File: config.mk
export PLATFORM = asap7
export DESIGN_NAME = stack_controller
export DESIGN_NICKNAME = d
export VERILOG_FILES = /design/src/rtl/stack_controller.sv
export SDC_FILE = /design/constraint.sdc
export NUM_CORES = 1
export LEC_CHECK = 0
export BUFFER_PORTS_ARGS = -buffer_cell BUFx2_ASAP7_75t_R
export CAP_MARGIN = 0
export CORE_MARGIN = 1.2
export CORE_UTILIZATION = 62
export CORNER = BC
export CTS_CLUSTER_SIZE = 24
export DETAILED_ROUTE_END_ITERATION = 8
export MAX_ROUTING_LAYER = M5
export PLACE_DENSITY = 0.81
export SYNTH_ARGS = -nofsm -noshare
export SYNTH_HDL_FRONTEND = slang
export SYNTH_SLANG_ARGS = --single-unit
File: constraint.sdc
# times in ps, capacitances in fF
create_clock -name clk -period 280 [get_ports clk]
set_input_delay 56 -clock clk [delete_from_list [all_inputs] [get_ports clk]]
set_output_delay 56 -clock clk [all_outputs]
set_load 0.5 [all_outputs]
File: src/rtl/stack_controller.sv
// stack_controller: hardware call stack for the Fibonacci controller.
// Each entry holds one recursion frame {n, flag, res}. Every push/pop is a
// request/ready handshake: request seen in IDLE, executed in WRITE/READ,
// acknowledged with a one-cycle readySig pulse in ACK.
// Optional feature: define STACK_WATERMARK_EN to build the max_depth
// high-water-mark register; otherwise max_depth is tied to 0.
module stack_controller #(
  parameter int DATA_W = 8,
  parameter int ADDR_W = 4
) (
  input  logic              clk,
  input  logic              rst,
  input  logic              pushSig,
  input  logic              popSig,
  input  logic [DATA_W-1:0] n_in,
  input  logic [DATA_W-1:0] flag_in,
  input  logic [DATA_W-1:0] res_in,
  output logic              readySig,
  output logic [DATA_W-1:0] n_out,
  output logic [DATA_W-1:0] flag_out,
  output logic [DATA_W-1:0] res_out,
  output logic [ADDR_W:0]   count,
  output logic              empty,
  output logic              full,
  output logic              overflow,
  output logic              underflow,
  output logic [ADDR_W:0]   max_depth
);

  localparam int FRAME_W = 3 * DATA_W;
  localparam int DEPTH   = 1 << ADDR_W;

  localparam logic [ADDR_W:0]   DEPTH_P = (ADDR_W + 1)'(DEPTH);
  localparam logic [ADDR_W:0]   ONE_P   = (ADDR_W + 1)'(1);
  localparam logic [ADDR_W-1:0] ONE_A   = ADDR_W'(1);

  typedef enum logic [1:0] {
    IDLE  = 2'd0,
    WRITE = 2'd1,
    READ  = 2'd2,
    ACK   = 2'd3
  } state_t;

  state_t state_q, state_d;

  logic [FRAME_W-1:0] mem [DEPTH];
  logic [FRAME_W-1:0] frame_q;   // frame latched when a push is accepted
  logic [FRAME_W-1:0] rd_frame;  // top-of-stack entry
  logic [ADDR_W:0]    sp;        // next free slot == number of frames
  logic [ADDR_W-1:0]  wr_addr;
  logic [ADDR_W-1:0]  rd_addr;

  assign wr_addr  = sp[ADDR_W-1:0];
  assign rd_addr  = sp[ADDR_W-1:0] - ONE_A;
  assign rd_frame = mem[rd_addr];

  assign count    = sp;
  assign empty    = (sp == '0);
  assign full     = (sp == DEPTH_P);
  assign readySig = (state_q == ACK);

  // State register.
  // NOTE: sequential state uses non-blocking assignments so every register
  // samples pre-edge values regardless of process evaluation order.
  always_ff @(posedge clk) begin
    if (rst) state_q <= IDLE;
    else     state_q <= state_d;
  end

  // Next-state logic; push has priority over pop when both are requested.
  // NOTE: state_d gets a default before the case so no latch is inferred.
  always_comb begin
    state_d = state_q;
    unique case (state_q)
      IDLE: begin
        if (pushSig)     state_d = WRITE;
        else if (popSig) state_d = READ;
      end
      WRITE:   state_d = ACK;
      READ:    state_d = ACK;
      ACK:     state_d = IDLE;
      default: state_d = IDLE;
    endcase
  end

  // Stack pointer, latched push frame, popped outputs and sticky error flags.
  always_ff @(posedge clk) begin
    if (rst) begin
      sp        <= '0;
      frame_q   <= '0;
      n_out     <= '0;
      flag_out  <= '0;
      res_out   <= '0;
      overflow  <= 1'b0;
      underflow <= 1'b0;
    end else begin
      if (state_q == IDLE && pushSig) frame_q <= {n_in, flag_in, res_in};

      if (state_q == WRITE) begin
        if (!full) sp       <= sp + ONE_P;
        else       overflow <= 1'b1;
      end

      if (state_q == READ) begin
        if (!empty) begin
          {n_out, flag_out, res_out} <= rd_frame;
          sp                         <= sp - ONE_P;
        end else begin
          {n_out, flag_out, res_out} <= '0;
          underflow                  <= 1'b1;
        end
      end
    end
  end

  // Frame storage write port; a reset during WRITE suppresses the write.
  // NOTE: the array is deliberately not reset -- slots above sp are never
  // read, and leaving it reset-free lets it map onto plain storage.
  always_ff @(posedge clk) begin
    if (!rst && state_q == WRITE && !full) mem[wr_addr] <= frame_q;
  end

`ifdef STACK_WATERMARK_EN
  // High-water mark: deepest stack occupancy since the last reset.
  always_ff @(posedge clk) begin
    if (rst) begin
      max_depth <= '0;
    end else if (state_q == WRITE && !full && (sp + ONE_P) > max_depth) begin
      max_depth <= sp + ONE_P;
    end
  end
`else
  assign max_depth = '0;
`endif

endmodule
* After elaboration in Yosys (flattened, before gate mapping)
Memory sizes are Yosys's and may differ from the RTL's. Cells that the tools add are included. Widths: inputs -> output; s select.
Storage, ports and cells: logic and storage cells 39, memory bits (writable) 384, register bits 57, bits of input ports 28, output and inout port bits 39, memories kept 1
Operators by class: multiplexer cells 12, add/sub/neg operators 3, reductions and logical operators 10, equal/unequal tests 5
Memory list:
- mem | words 16, bits a word 24, read ports 1, clocked after Yosys merged registers in 0, write ports 1, RTL line 46 | logic [FRAME_W-1:0] mem [DEPTH];
Operator list (count):
- $mux 8 | 3
- $mux 5 | 4
- $pmux 2 s3 | 1
- $add 5x1->5 const B | 1
- $eq 5x5->1 const B | 1
- $logic_not 5->1 | 1
- $sub 5x1->5 const B | 1
- $eq 2x2->1 const B | 2
- $mux 2 | 2
- $reduce_and 2->1 | 2
- $sub 4x1->4 const B | 1
- $logic_and 1x1->1 | 3
- $ne 3x3->1 const B | 1
- $eq 2x1->1 const B | 1
- $logic_not 1->1 | 2
- $logic_not 2->1 | 1
- $mux 1 | 2
- $reduce_or 2->1 | 1

* Logic depth before layout (Yosys ltp)
Gate-level depths: netlist of the first run.
depth in word-level cells 5, depth in mapped cells 8, gate-level depth less buffers 6

* Worst setup path after synthesis of the first run
Ideal clock, no wire load.
kind reg-to-reg, from reg state_q[1], to mem mem[5][10] (netlist bit), buffers on the path 3, slack 69.3 ps, cell stages (with the launch flop) 9, library setup time 15.3 ps, required time 264.7 ps, data arrival time 195.4 ps, period minus slack after synthesis 210.7 ps, cells stage by stage DFFHQNx1 -> INVx4 -> OR3x2 -> OR3x1 -> BUFx6f -> OR2x2 -> BUFx6f -> BUFx12f -> AOI21x1
On the way: longest elaborated chain between the ends 5
RTL lines:
- start, declared | RTL line 44 | state_t state_q, state_d;
- start signal, assigned | RTL line 67 | else state_q <= state_d;
- $eq 2x1->1 | RTL line 120 | if (!rst && state_q == WRITE && !full) mem[wr_addr] <= frame_q;
- $logic_and 1x1->1 (2 in a row) | RTL line 120
- $mux 1 | RTL line 120
- $mux 1 (not written as such) | RTL line 120
- end, declared | RTL line 46
Every way passes these cells.

* Worst setup path after layout of the first run
from reg sp[1] (netlist: count[1]), to reg flag_out[1]
On the way: longest elaborated chain between the ends 3, elaborated cells between the ends (all ways) 4, those cells by class add/sub (1); mux (1); reduce/logical (1); memory (1)
RTL lines:
- start, declared | RTL line 49 | logic [ADDR_W:0] sp;
- start signal, assigned | RTL line 100 | if (!full) sp <= sp + ONE_P;
- start signal, assigned | RTL line 107 | sp <= sp - ONE_P;
- $sub 4x1->4 | RTL line 54 | assign rd_addr = sp[ADDR_W-1:0] - ONE_A;
- $mem_v2 16x24
- $mux 8 (*) | RTL line 105 | if (!empty) begin
- end signal, assigned | RTL line 106 | {n_out, flag_out, res_out} <= rd_frame;
- end, declared | RTL line 20 | output logic [DATA_W-1:0] flag_out,
Mark *: on every way between the ends. The rest lies on a longest branch, timed or not. A chain may end at the register's enable or synchronous reset.

==> results of run 1 <==
## metal layers
layer	vias up	global-route usage, %	part of all wire [%]
M2	10587	29.2	40
M5	0	1.65	1.8
M4	102	1.91	9.3
M3	1035	24.6	49
M6	0	-	0
M1	7376	-	-
M7	-	-	0
## synth_stat cells, types with 31 or more instances
master,n,area [sq um]
AND2x2,505,44.2
AND3x1,70,6.12
AO21x1,82,7.17
AO32x1,72,8.40
AOI21x1,351,40.9
BUFx2,143,10.4
BUFx3,52,4.55
DFFHQNx1,441,129
INVx1,70,3.06
NAND2x1,137,12.0
OA211x2,62,7.23
OA21x2,64,6.53
OR3x1,33,2.89
OR4x1,31,3.16
## area by class of cell
class,count,area [sq um]
clock buffer,37,9.11
inverter,76,3.50
fill,2370,174
multi-input combinational,1476,147
clock inverter,2,0.175
tie,5,0.219
tap,162,4.72
timing repair buffer,149,13.4
sequential,441,129
## metrics by stage
step / total power (uW) / setup slack, ps / cells / cell area, sq um / utilization [%]
finish: 6360 / 4.74 / 2348 / 307 / 63.9
global placement: 4680 / 20.4 / 2289 / 296 / 61.5
global route: 6500 / 0.555 / 2348 / 307 / 63.9
detailed placement: 4700 / 18.0 / 2289 / 296 / 61.5
CTS: 6360 / 2.06 / 2341 / 306 / 63.7
floorplan: 4540 / 69.3 / 2228 / 301 / -
## kinds of logic after synthesis
family,Yosys count
AND/OR/NAND/NOR,808
XOR/XNOR,5
other,1
AO/OA/AOI/OAI,663
flip-flops,441
buffers and inverters,306
## what timing repair did
item | in CTS | in global routing
cloned | 0 | 0
hold endpoints to repair | 11 | 4
hold buffers | 11 | 4
setup endpoints to repair | 2 | 3
pin swaps | 0 | 1
setup buffers | 2 | 3
resized for setup | 7 | 4
## flip-flops by register name, summed over array words and instances, names as in the netlist
register and count:
flag_out 8, underflow 1, res_out 8, frame_q 24, mem 384, overflow 1
state_q 2, n_out 8, count 5
## worst max-delay path: cells and delay by family (launching register included)
| kind | cells | cell delay, ps |
|---|---|---|
| buf+inv | 2 | 46 |
| flops | 1 | 53 |
| compound gates | 2 | 43 |
| simple gates | 3 | 66 |
## how the worst max path moves through the flow
stage | endpoint | slack, ps | depth (start not counted)
after floorplan | mem[5][10] | 69 | 8
after global placement | mem[13][18] | 20 | 6
after detailed placement | mem[13][11] | 18 | 6
after CTS | empty | 2 | 5
after global routing | full | 0.6 | 6
final | flag_out[1] | 5 | 7
## where the power goes
| group | total (uW) | switching (uW) | internal (uW) |
|---|---|---|---|
| combinational | 1300 | 606 | 696 |
| clock | 1730 | 826 | 901 |
| sequential | 3330 | 325 | 3010 |
==> reports/metrics.yaml, run 1 <==
power_and_ir_drop:
  p_leak_uw: 0.228
  peakVddDrop_mv: 9.62
  powerDensity_nw_per_um2: 20700
sta:
  rsz0062_at_grt: "no"
  fin_worst_skew_ps: 9.54
  relSlewSlack_pct: 46.6
  post-route-period-util_pct: 98.3
  worst_pin_slew_ps: 171
  max_freq_ghz: 3.63
  setup_tns_ps: 0
  maxSlewViolCount: 0
  period_needed_ps: 275
  finalSetupViolCount: 0
  final_hold_viol_count: 0
  timing.hold.ws_ps: 2.17
worst_setup_path:
  crit_path_start: "count[1]"
  arrival_ps: 338
  critPathKind: "flop to flop"
  slowest_delay_ps: 53
  slowest_stage: "DFFHQNx3"
  start_kind: "flop"
  cp.required_ps: 343
  worstPathCellList: "BUFx12f > BUFx6f > NAND2x1 > OA211x2 > OR3x1 > AND3x1 > OA21x2"
  reg2regPathDepth: 7
  rrSetupSlack_ps: 5
  regToRegStartpoint: "count[1]"
  cp_max_fo: 66
  end_kind: "flop"
  r2r-end: "flag_out[1]"
layout:
  area_growth_pct: 2.07
  mostFrequentLayoutCell: "AND2x2"
  drive_gt1_share_pct: 38.9
  n_antenna_cell: 0
  nNetsFinal: 2200
  final_cell_mix: "AND2x2, DFFHQNx1, AOI21x1"
worst_hold_path:
  holdPathEnd: "frame_q[8]"
  hold_path_class: "input port to flop"
  min-delay-start: "flag_in[0]"
  holdPathStages: 2
route:
  wl_m2_mm: 2.33
  drt-initial-drc-count: 436
  wl_m4_microns: 547
  num_vias: 19100
  first_pass_iters: 4
  wl_per_cell_microns: 2.49
  drt_wl_total_mm: 5.86
  drtAntennaViolNets: 0
  route.m3.wl_mm: 2.87
  drc: 0
  post_drt_via_cell_ratio: 8.13
yosys:
  ys_seq_elements: 441
  synth_cells: 2224
  yosysUniqueCellTypes: 31
  seq_area_frac_synth_pct: 42.8
  synth_area_sq_um: 301
  synthXorXnorAreaFrac_pct: 0.267
  synth_flop_cell: "DFFHQNx1"
  yosys.area_share.simple_pct: 23.7
  synth_area_per_cell_sq_um: 0.135
  ys_warn_count: 1
  synth_compound_area_share_pct: 24.9
  synth_comb_area_leader: "compound AO/OA/AOI/OAI gates"
  synth_async_sr_flop_share_pct: 0
  synthAdderAreaFrac_pct: 0
die:
  io_pins: 67
  rows: 81
  die_x_microns: 24.4
  start_util_pct: 62.6
  die_area_sq_um: 597
  core_sq_um: 481
  die_y_microns: 24.4
cts:
  root_buffer: "BUFx8"
  h-tree-depth: 1
  clockBufferDepth: 3
  insertion_delay_ps: 73
  cts.clk_slew.worst_paths_ps: 16
  cts_tree: "built"
  cts.sinks: 441
  cts_buffers: 23
placement:
  port_buffers: 61
  dp_hpwl_mm: 4.03
  gp_congestion: 0.614
global_route:
  grt_first_pass_wirelength_mm: 9.27
  grt-ovfl-total: 0
  grt_max_degree: 83
  grt_pass1_vias: 17772
  grt_usage_pct: 15.4
job:
  drv_cap: 0
run_status:
  outcome: "completed"
No activity file was read; power rests on OpenSTA's default activity.
==> run 2: changes to the inputs <==
--- a/config.mk
+++ b/config.mk
@@ -12,6 +12,7 @@
 export CORNER = BC
 export CTS_CLUSTER_SIZE = 24
 export DETAILED_ROUTE_END_ITERATION = 8
+export HOLD_SLACK_MARGIN = 3.0
 export MAX_ROUTING_LAYER = M5
 export PLACE_DENSITY = 0.81
 export SYNTH_ARGS = -nofsm -noshare
==> reports/metrics.yaml, run 2 (synthesized netlist as in run 1, its figures left out) <==
run_status:
  outcome: "completed"
layout:
  n_antenna_cell: 0  # unchanged
  area_growth_pct: 2.34
  regMostFlops: "mem"
  n_fill_cell: 2362  # -0.34%
  largest_reg_flops: 384  # unchanged
  final_cell_mix: "AND2x2, DFFHQNx1, AOI21x1"
  mostFrequentLayoutCell: "AND2x2"
  top_regs: "mem: 384 flops, frame_q: 24 flops"
  nNetsFinal: 2211  # +0.50%
  drive_gt1_share_pct: 39.2  # +0.31 points
  final_area_sq_um: 308  # +0.26%
placement:
  port_buffers: 61  # unchanged
  placed_area_sq_um: 296  # unchanged
  gp_congestion: 0.614  # unchanged
  dp_hpwl_mm: 4.03  # unchanged
worst_setup_path:
  end_kind: "primary output"
  critPathBufInv: 4  # +2
  crit_path_start: "count[2]"
  cp_top_family: "buffers and inverters"
  arrival_ps: 215  # -124 ps
  worstPathCellList: "BUFx12f > NAND2x1 > BUFx3 > OR3x1 > INVx2 > BUFx2"
  cp.required_ps: 224  # -119 ps
  slowest_delay_ps: 48  # -5 ps
  critPathKind: "flop to primary output"
  regToRegStartpoint: "count[1]"
  start_kind: "flop"
  cp_max_fo: 25  # -62%
  slowest_stage: "DFFHQNx2"
route:
  drt_wl_total_mm: 5.86  # unchanged
  route.m3.wl_mm: 2.88  # +0.38%
  wl_per_cell_microns: 2.48  # -0.47%
  drc: 0  # unchanged
  wl_m4_microns: 541  # -1.1%
  first_pass_iters: 4  # unchanged
  drt-initial-drc-count: 392  # -10%
  drtAntennaViolNets: 0  # unchanged
  post_drt_via_cell_ratio: 8.05  # -1.0%
  wl_m2_mm: 2.33  # -0.17%
  top_layer: "M5"
  num_vias: 18988  # -0.59%
sta:
  period_needed_ps: 271  # -4.52 ps
  final_hold_viol_count: 0  # unchanged
  finalSetupViolCount: 0  # unchanged
  max_freq_ghz: 3.69  # +1.7%
  relSlewSlack_pct: 50.6  # +4.0 points
  rsz0062_at_grt: "no"
  fin_worst_skew_ps: 9.19  # -0.350 ps
  maxSlewViolCount: 0  # unchanged
  worst_pin_slew_ps: 158  # -12.8 ps
  post-route-period-util_pct: 96.7  # -1.6 points
  setup_tns_ps: 0  # unchanged
  timing.hold.ws_ps: 8.32  # +6.14 ps
cts:
  h-tree-depth: 1  # unchanged
  clockBufferDepth: 3  # unchanged
  insertion_delay_ps: 73  # about the same
  cts_buffers: 23  # unchanged
  cts_tree: "built"
  cts.clk_slew.worst_paths_ps: 19  # +2 ps
  cts.sinks: 441  # unchanged
  root_buffer: "BUFx8"
worst_hold_path:
  hold_path_class: "input port to flop"
  min-delay-start: "popSig"
die:
  core_sq_um: 481  # unchanged
  die_x_microns: 24.4  # unchanged
  rows: 81  # unchanged
  start_util_pct: 62.6  # unchanged
  die_area_sq_um: 597  # unchanged
  io_pins: 67  # unchanged
  die_y_microns: 24.4  # unchanged
power_and_ir_drop:
  power.total_uw: 6360  # about the same
  p_leak_uw: 0.228  # +0.21%
  powerDensity_nw_per_um2: 20700  # -0.22%
  peakVddDrop_mv: 9.63  # about the same
global_route:
  grt_usage_pct: 15.4  # about the same
  grt_pass1_vias: 17842  # +0.39%
  grt_max_degree: 83  # unchanged
  grt-ovfl-total: 0  # unchanged
  grt_first_pass_wirelength_mm: 9.28  # about the same
job:
  drv_cap: 0  # unchanged
==> run 2: cell types whose count changed in the layout (fill, tap and decap cells not counted) <==
cell	delta
BUFx2	+11
==> run 2: cell type report <==
type / instances / area [sq um] / area share, %
Timing Repair Buffer: 160 / 14.2 / 4.62
Inverter: 76 / 3.50 / 1.14
Sequential cell: 441 / 129 / 41.8
Multi-Input combinational cell: 1476 / 147 / 47.8
Tie cell: 5 / 0.219 / 0.0711
Tap cell: 162 / 4.72 / 1.53
Clock buffer: 37 / 9.11 / 2.96
Clock inverter: 2 / 0.175 / 0.0568
==> run 2: what timing repair did <==
item	CTS	global route
pin swaps	0	1
resized for setup	7	4
setup endpoints to repair	2	3
endpoints found under the hold margin	26	0
hold buffers	26	0
setup buffers	2	3
==> run 2: routing by layer <==
metal,global-route usage [%],up-vias
M4,1.97,94
M2,29.1,10525
M1,-,7398
M3,24.7,971
M5,1.65,0
M6,-,0
M7,-,-
==> run 2: worst register-to-register path, stage by stage (launching register included) <==
cell and delay, ps:
DFFHQNx3 53, BUFx12f 21, BUFx6f 30, NAND2x1 78
OA211x2 24, OR3x1 13, AND3x1 20, OA21x2 18
==> run 2: worst paths after layout <==
check | end | slack [ps] | cells after the start
max | full | 9 | 6
min | state_q[1] | 8 | 3
max reg2reg | res_out[4] | 16 | 7
min reg2reg | mem[1][5] | 35 | 1
==> run 2: report_power, final <==
part	internal, uW	switching, uW	leakage, uW
registers	3010	326	0.0603
clock network	901	825	0.00899
logic	699	606	0.159
==> run 2: per-stage QoR <==
step                      utilization (%)  cells  worst slack [ps]
after detailed placement             61.5   2289              18.0
after CTS                            63.9   2356              2.06
after global routing                 64.0   2359             0.246
after global placement               61.5   2289              20.4
final                                64.0   2359              9.26
after floorplan                         -   2228              69.3
==> run 3: changes to the inputs <==
--- a/config.mk
+++ b/config.mk
@@ -5,16 +5,17 @@
 export SDC_FILE = /design/constraint.sdc
 export NUM_CORES = 1
 export LEC_CHECK = 0
+export ABC_AREA = 1
 export BUFFER_PORTS_ARGS = -buffer_cell BUFx2_ASAP7_75t_R
 export CAP_MARGIN = 0
 export CORE_MARGIN = 1.2
-export CORE_UTILIZATION = 62
+export CORE_UTILIZATION = 63
 export CORNER = BC
 export CTS_CLUSTER_SIZE = 24
 export DETAILED_ROUTE_END_ITERATION = 8
 export HOLD_SLACK_MARGIN = 3.0
 export MAX_ROUTING_LAYER = M5
-export PLACE_DENSITY = 0.81
+export PLACE_DENSITY = 0.82
 export SYNTH_ARGS = -nofsm -noshare
 export SYNTH_HDL_FRONTEND = slang
 export SYNTH_SLANG_ARGS = --single-unit
==> reports/metrics.yaml, run 3 <==
run_status:
  outcome: "completed"
layout:
  area_growth_pct: 3.11
  final_cell_mix: "DFFHQNx1, NOR2x1, OA21x2"
  regMostFlops: "mem"
  postLayoutCoreUtil_pct: 65.6  # +1.5 points
  top_regs: "mem: 384 flops, frame_q: 24 flops"
  mostFrequentLayoutCell: "DFFHQNx1"
  n_fill_cell: 2710  # +15%
  layoutNonFillerInstCount: 2939  # +25%
  nNetsFinal: 2782  # +26%
  drive_gt1_share_pct: 22.1  # -17 points
  largest_reg_flops: 384  # unchanged
  n_antenna_cell: 0  # unchanged
cts:
  cts_buffers: 23  # unchanged
  clockBufferDepth: 3  # unchanged
  h-tree-depth: 1  # unchanged
  cts.clk_slew.worst_paths_ps: 15  # -4 ps
  cts_setup_buffers: 0  # -2
  cts_tree: "built"
  cts.sinks: 441  # unchanged
  root_buffer: "BUFx8"
  insertion_delay_ps: 75  # +2 ps
yosys:
  ys_warn_count: 1  # unchanged
  seq_area_frac_synth_pct: 37.3  # -5.4 points
  ys_seq_elements: 441  # unchanged
  netlist_top_cells_count: "DFFHQNx1, NOR2x1, OA21x2"
  synth_async_sr_flop_share_pct: 0  # unchanged
  synth_flop_cell: "DFFHQNx1"
  synth_area_sq_um: 345  # +15%
  synthTopCellsByArea: "DFFHQNx1, OA21x2, NOR2x1, NAND2x1, AND4x1"
  yosysUniqueCellTypes: 29  # -6.5%
  synth_area_per_cell_sq_um: 0.121  # -10%
  yosysMostFrequentCell: "DFFHQNx1"
  synth.top_cell.area_share_pct: 37.3  # -5.4 points
  synth_largest_area_cell: "DFFHQNx1"
  synth_cells: 2843  # +28%
sta:
  finalSetupViolCount: 0  # unchanged
  worst_pin_slew_ps: 151  # -6.92 ps
  timing.hold.ws_ps: 16.0  # +7.70 ps
  final_hold_viol_count: 0  # unchanged
  relSlewSlack_pct: 52.7  # +2.2 points
  setup_tns_ps: 0  # unchanged
  fin_worst_skew_ps: 9.15  # -0.0388 ps
  rsz0062_at_grt: "no"
  maxSlewViolCount: 0  # unchanged
  max_freq_ghz: 3.67  # -0.56%
  period_needed_ps: 272  # +1.54 ps
  setup_ws_ps: 7.73  # -1.54 ps
  post-route-period-util_pct: 97.2  # +0.55 points
worst_hold_path:
  min-delay-start: "popSig"
  holdPathEnd: "state_q[1]"
  holdPathStages: 4  # +1
  hold_path_class: "input port to flop"
route:
  drc: 0  # unchanged
  drt-initial-drc-count: 489  # +25%
  drt_wl_total_mm: 8.01  # +37%
  drtAntennaViolNets: 0  # unchanged
  post_drt_via_cell_ratio: 8.33  # +3.4%
  num_vias: 24471  # +29%
  first_pass_iters: 6  # +2
  wl_per_cell_microns: 2.72  # +9.7%
die:
  rows: 86  # +6.2%
  start_util_pct: 63.6  # +1.0 points
  io_pins: 67  # unchanged
  core_sq_um: 542  # +13%
  die_y_microns: 25.8  # +5.6%
  die_area_sq_um: 665  # +11%
  die_x_microns: 25.8  # +5.6%
power_and_ir_drop:
  peakVddDrop_mv: 7.61  # -21%
  p_leak_uw: 0.237  # +3.7%
  powerDensity_nw_per_um2: 23100  # +12%
worst_setup_path:
  arrival_ps: 216  # +2 ps
  regToRegStartpoint: "count[1]"
  end_kind: "primary output"
  crit_path_start: "count[1]"
  start_kind: "flop"
  critPathKind: "flop to primary output"
  cp.required_ps: 224  # about the same
  cp_max_fo: 36  # +44%
  reg2regPathDepth: 8  # +1
  r2r-end: "mem[13][12]"
  rrSetupSlack_ps: 17  # about the same
global_route:
  grt_usage_pct: 18.3  # +2.9 points
  grt_first_pass_wirelength_mm: 12.2  # +32%
  use_m4_pct: 3.23  # +1.3 points
  use_m2_pct: 34.2  # +5.1 points
  busiest_layer: "M2"
  grt_max_degree: 99  # +19%
  grt-ovfl-total: 0  # unchanged
  grt_pass1_vias: 22428  # +26%
  m3_usage_pct: 29.4  # +4.7 points
placement:
  dp_hpwl_mm: 4.98  # +24%
  dpl.cell_count: 2900  # +27%
  post-place-ws_ps: 25.5  # +7.53 ps
  port_buffers: 61  # unchanged
  gp_congestion: 0.650  # +5.9%
job:
  drv_cap: 0  # unchanged
-- run 3: layer usage --
layer	wire [microns]	part of all wire, %
M7	0	0
M6	0	0
M5	106	1.3
M4	1150	14
M3	3920	49
M2	2830	35
-- run 3: cells by family after synthesis --
kind of cell | after synthesis | share of synthesized area [%]
XOR/XNOR | 1 | 0.0465
AO/OA/AOI/OAI | 704 | 22.3
flip-flops | 441 | 37.3
buffers and inverters | 574 | 9.79
other | 1 | 0.0127
AND/OR/NAND/NOR | 1122 | 30.5
-- run 3: worst max-delay path, cell delays in order (launching register included) --
cell	delay [ps]
DFFHQNx2	49
BUFx12f	22
INVx2	16
BUFx10	25
BUFx2	18
-- run 3: how the worst max path moves through the flow --
| stage | depth (start not counted) | end |
|---|---|---|
| after floorplan | 10 | flag_out[7] |
| after global placement | 9 | n_out[6] |
| after detailed placement | 9 | flag_out[6] |
| after CTS | 4 | count[0] |
| after global routing | 4 | count[0] |
| final | 4 | count[1] |
-- run 3: power by group --
part | internal [uW] | leakage (uW) | switching [uW]
Sequential | 3120 | 0.0602 | 358
Combinational | 1210 | 0.167 | 1740
Clock | 918 | 0.00922 | 845
Total | 5250 | 0.237 | 2950
-- run 3: layout make-up --
cell class	count	area, sq um	area share (%)
well taps	172	5.02	1.41
tie cells	5	0.219	0.0616
repair buffers	157	15.9	4.47
flip-flops and latches	441	129	36.2
clock inverters	2	0.292	0.0821
inverters	299	13.3	3.73
clock buffers	36	9.16	2.58
multi-input cells	1827	183	51.5
-- run 3: metrics by stage --
stage               total power (uW)  instance area [sq um]
global route                    8370                    355
global placement                6440                    345
floorplan                       6060                    345
finish                          8200                    355
detailed placement              6470                    345
CTS                             8160                    355
-- run 3: what timing repair did --
item | in CTS | in global routing
hold endpoints to repair | 1 | 0
resized for setup | 9 | 3
setup endpoints to repair | 2 | 2
hold buffers | 1 | 0
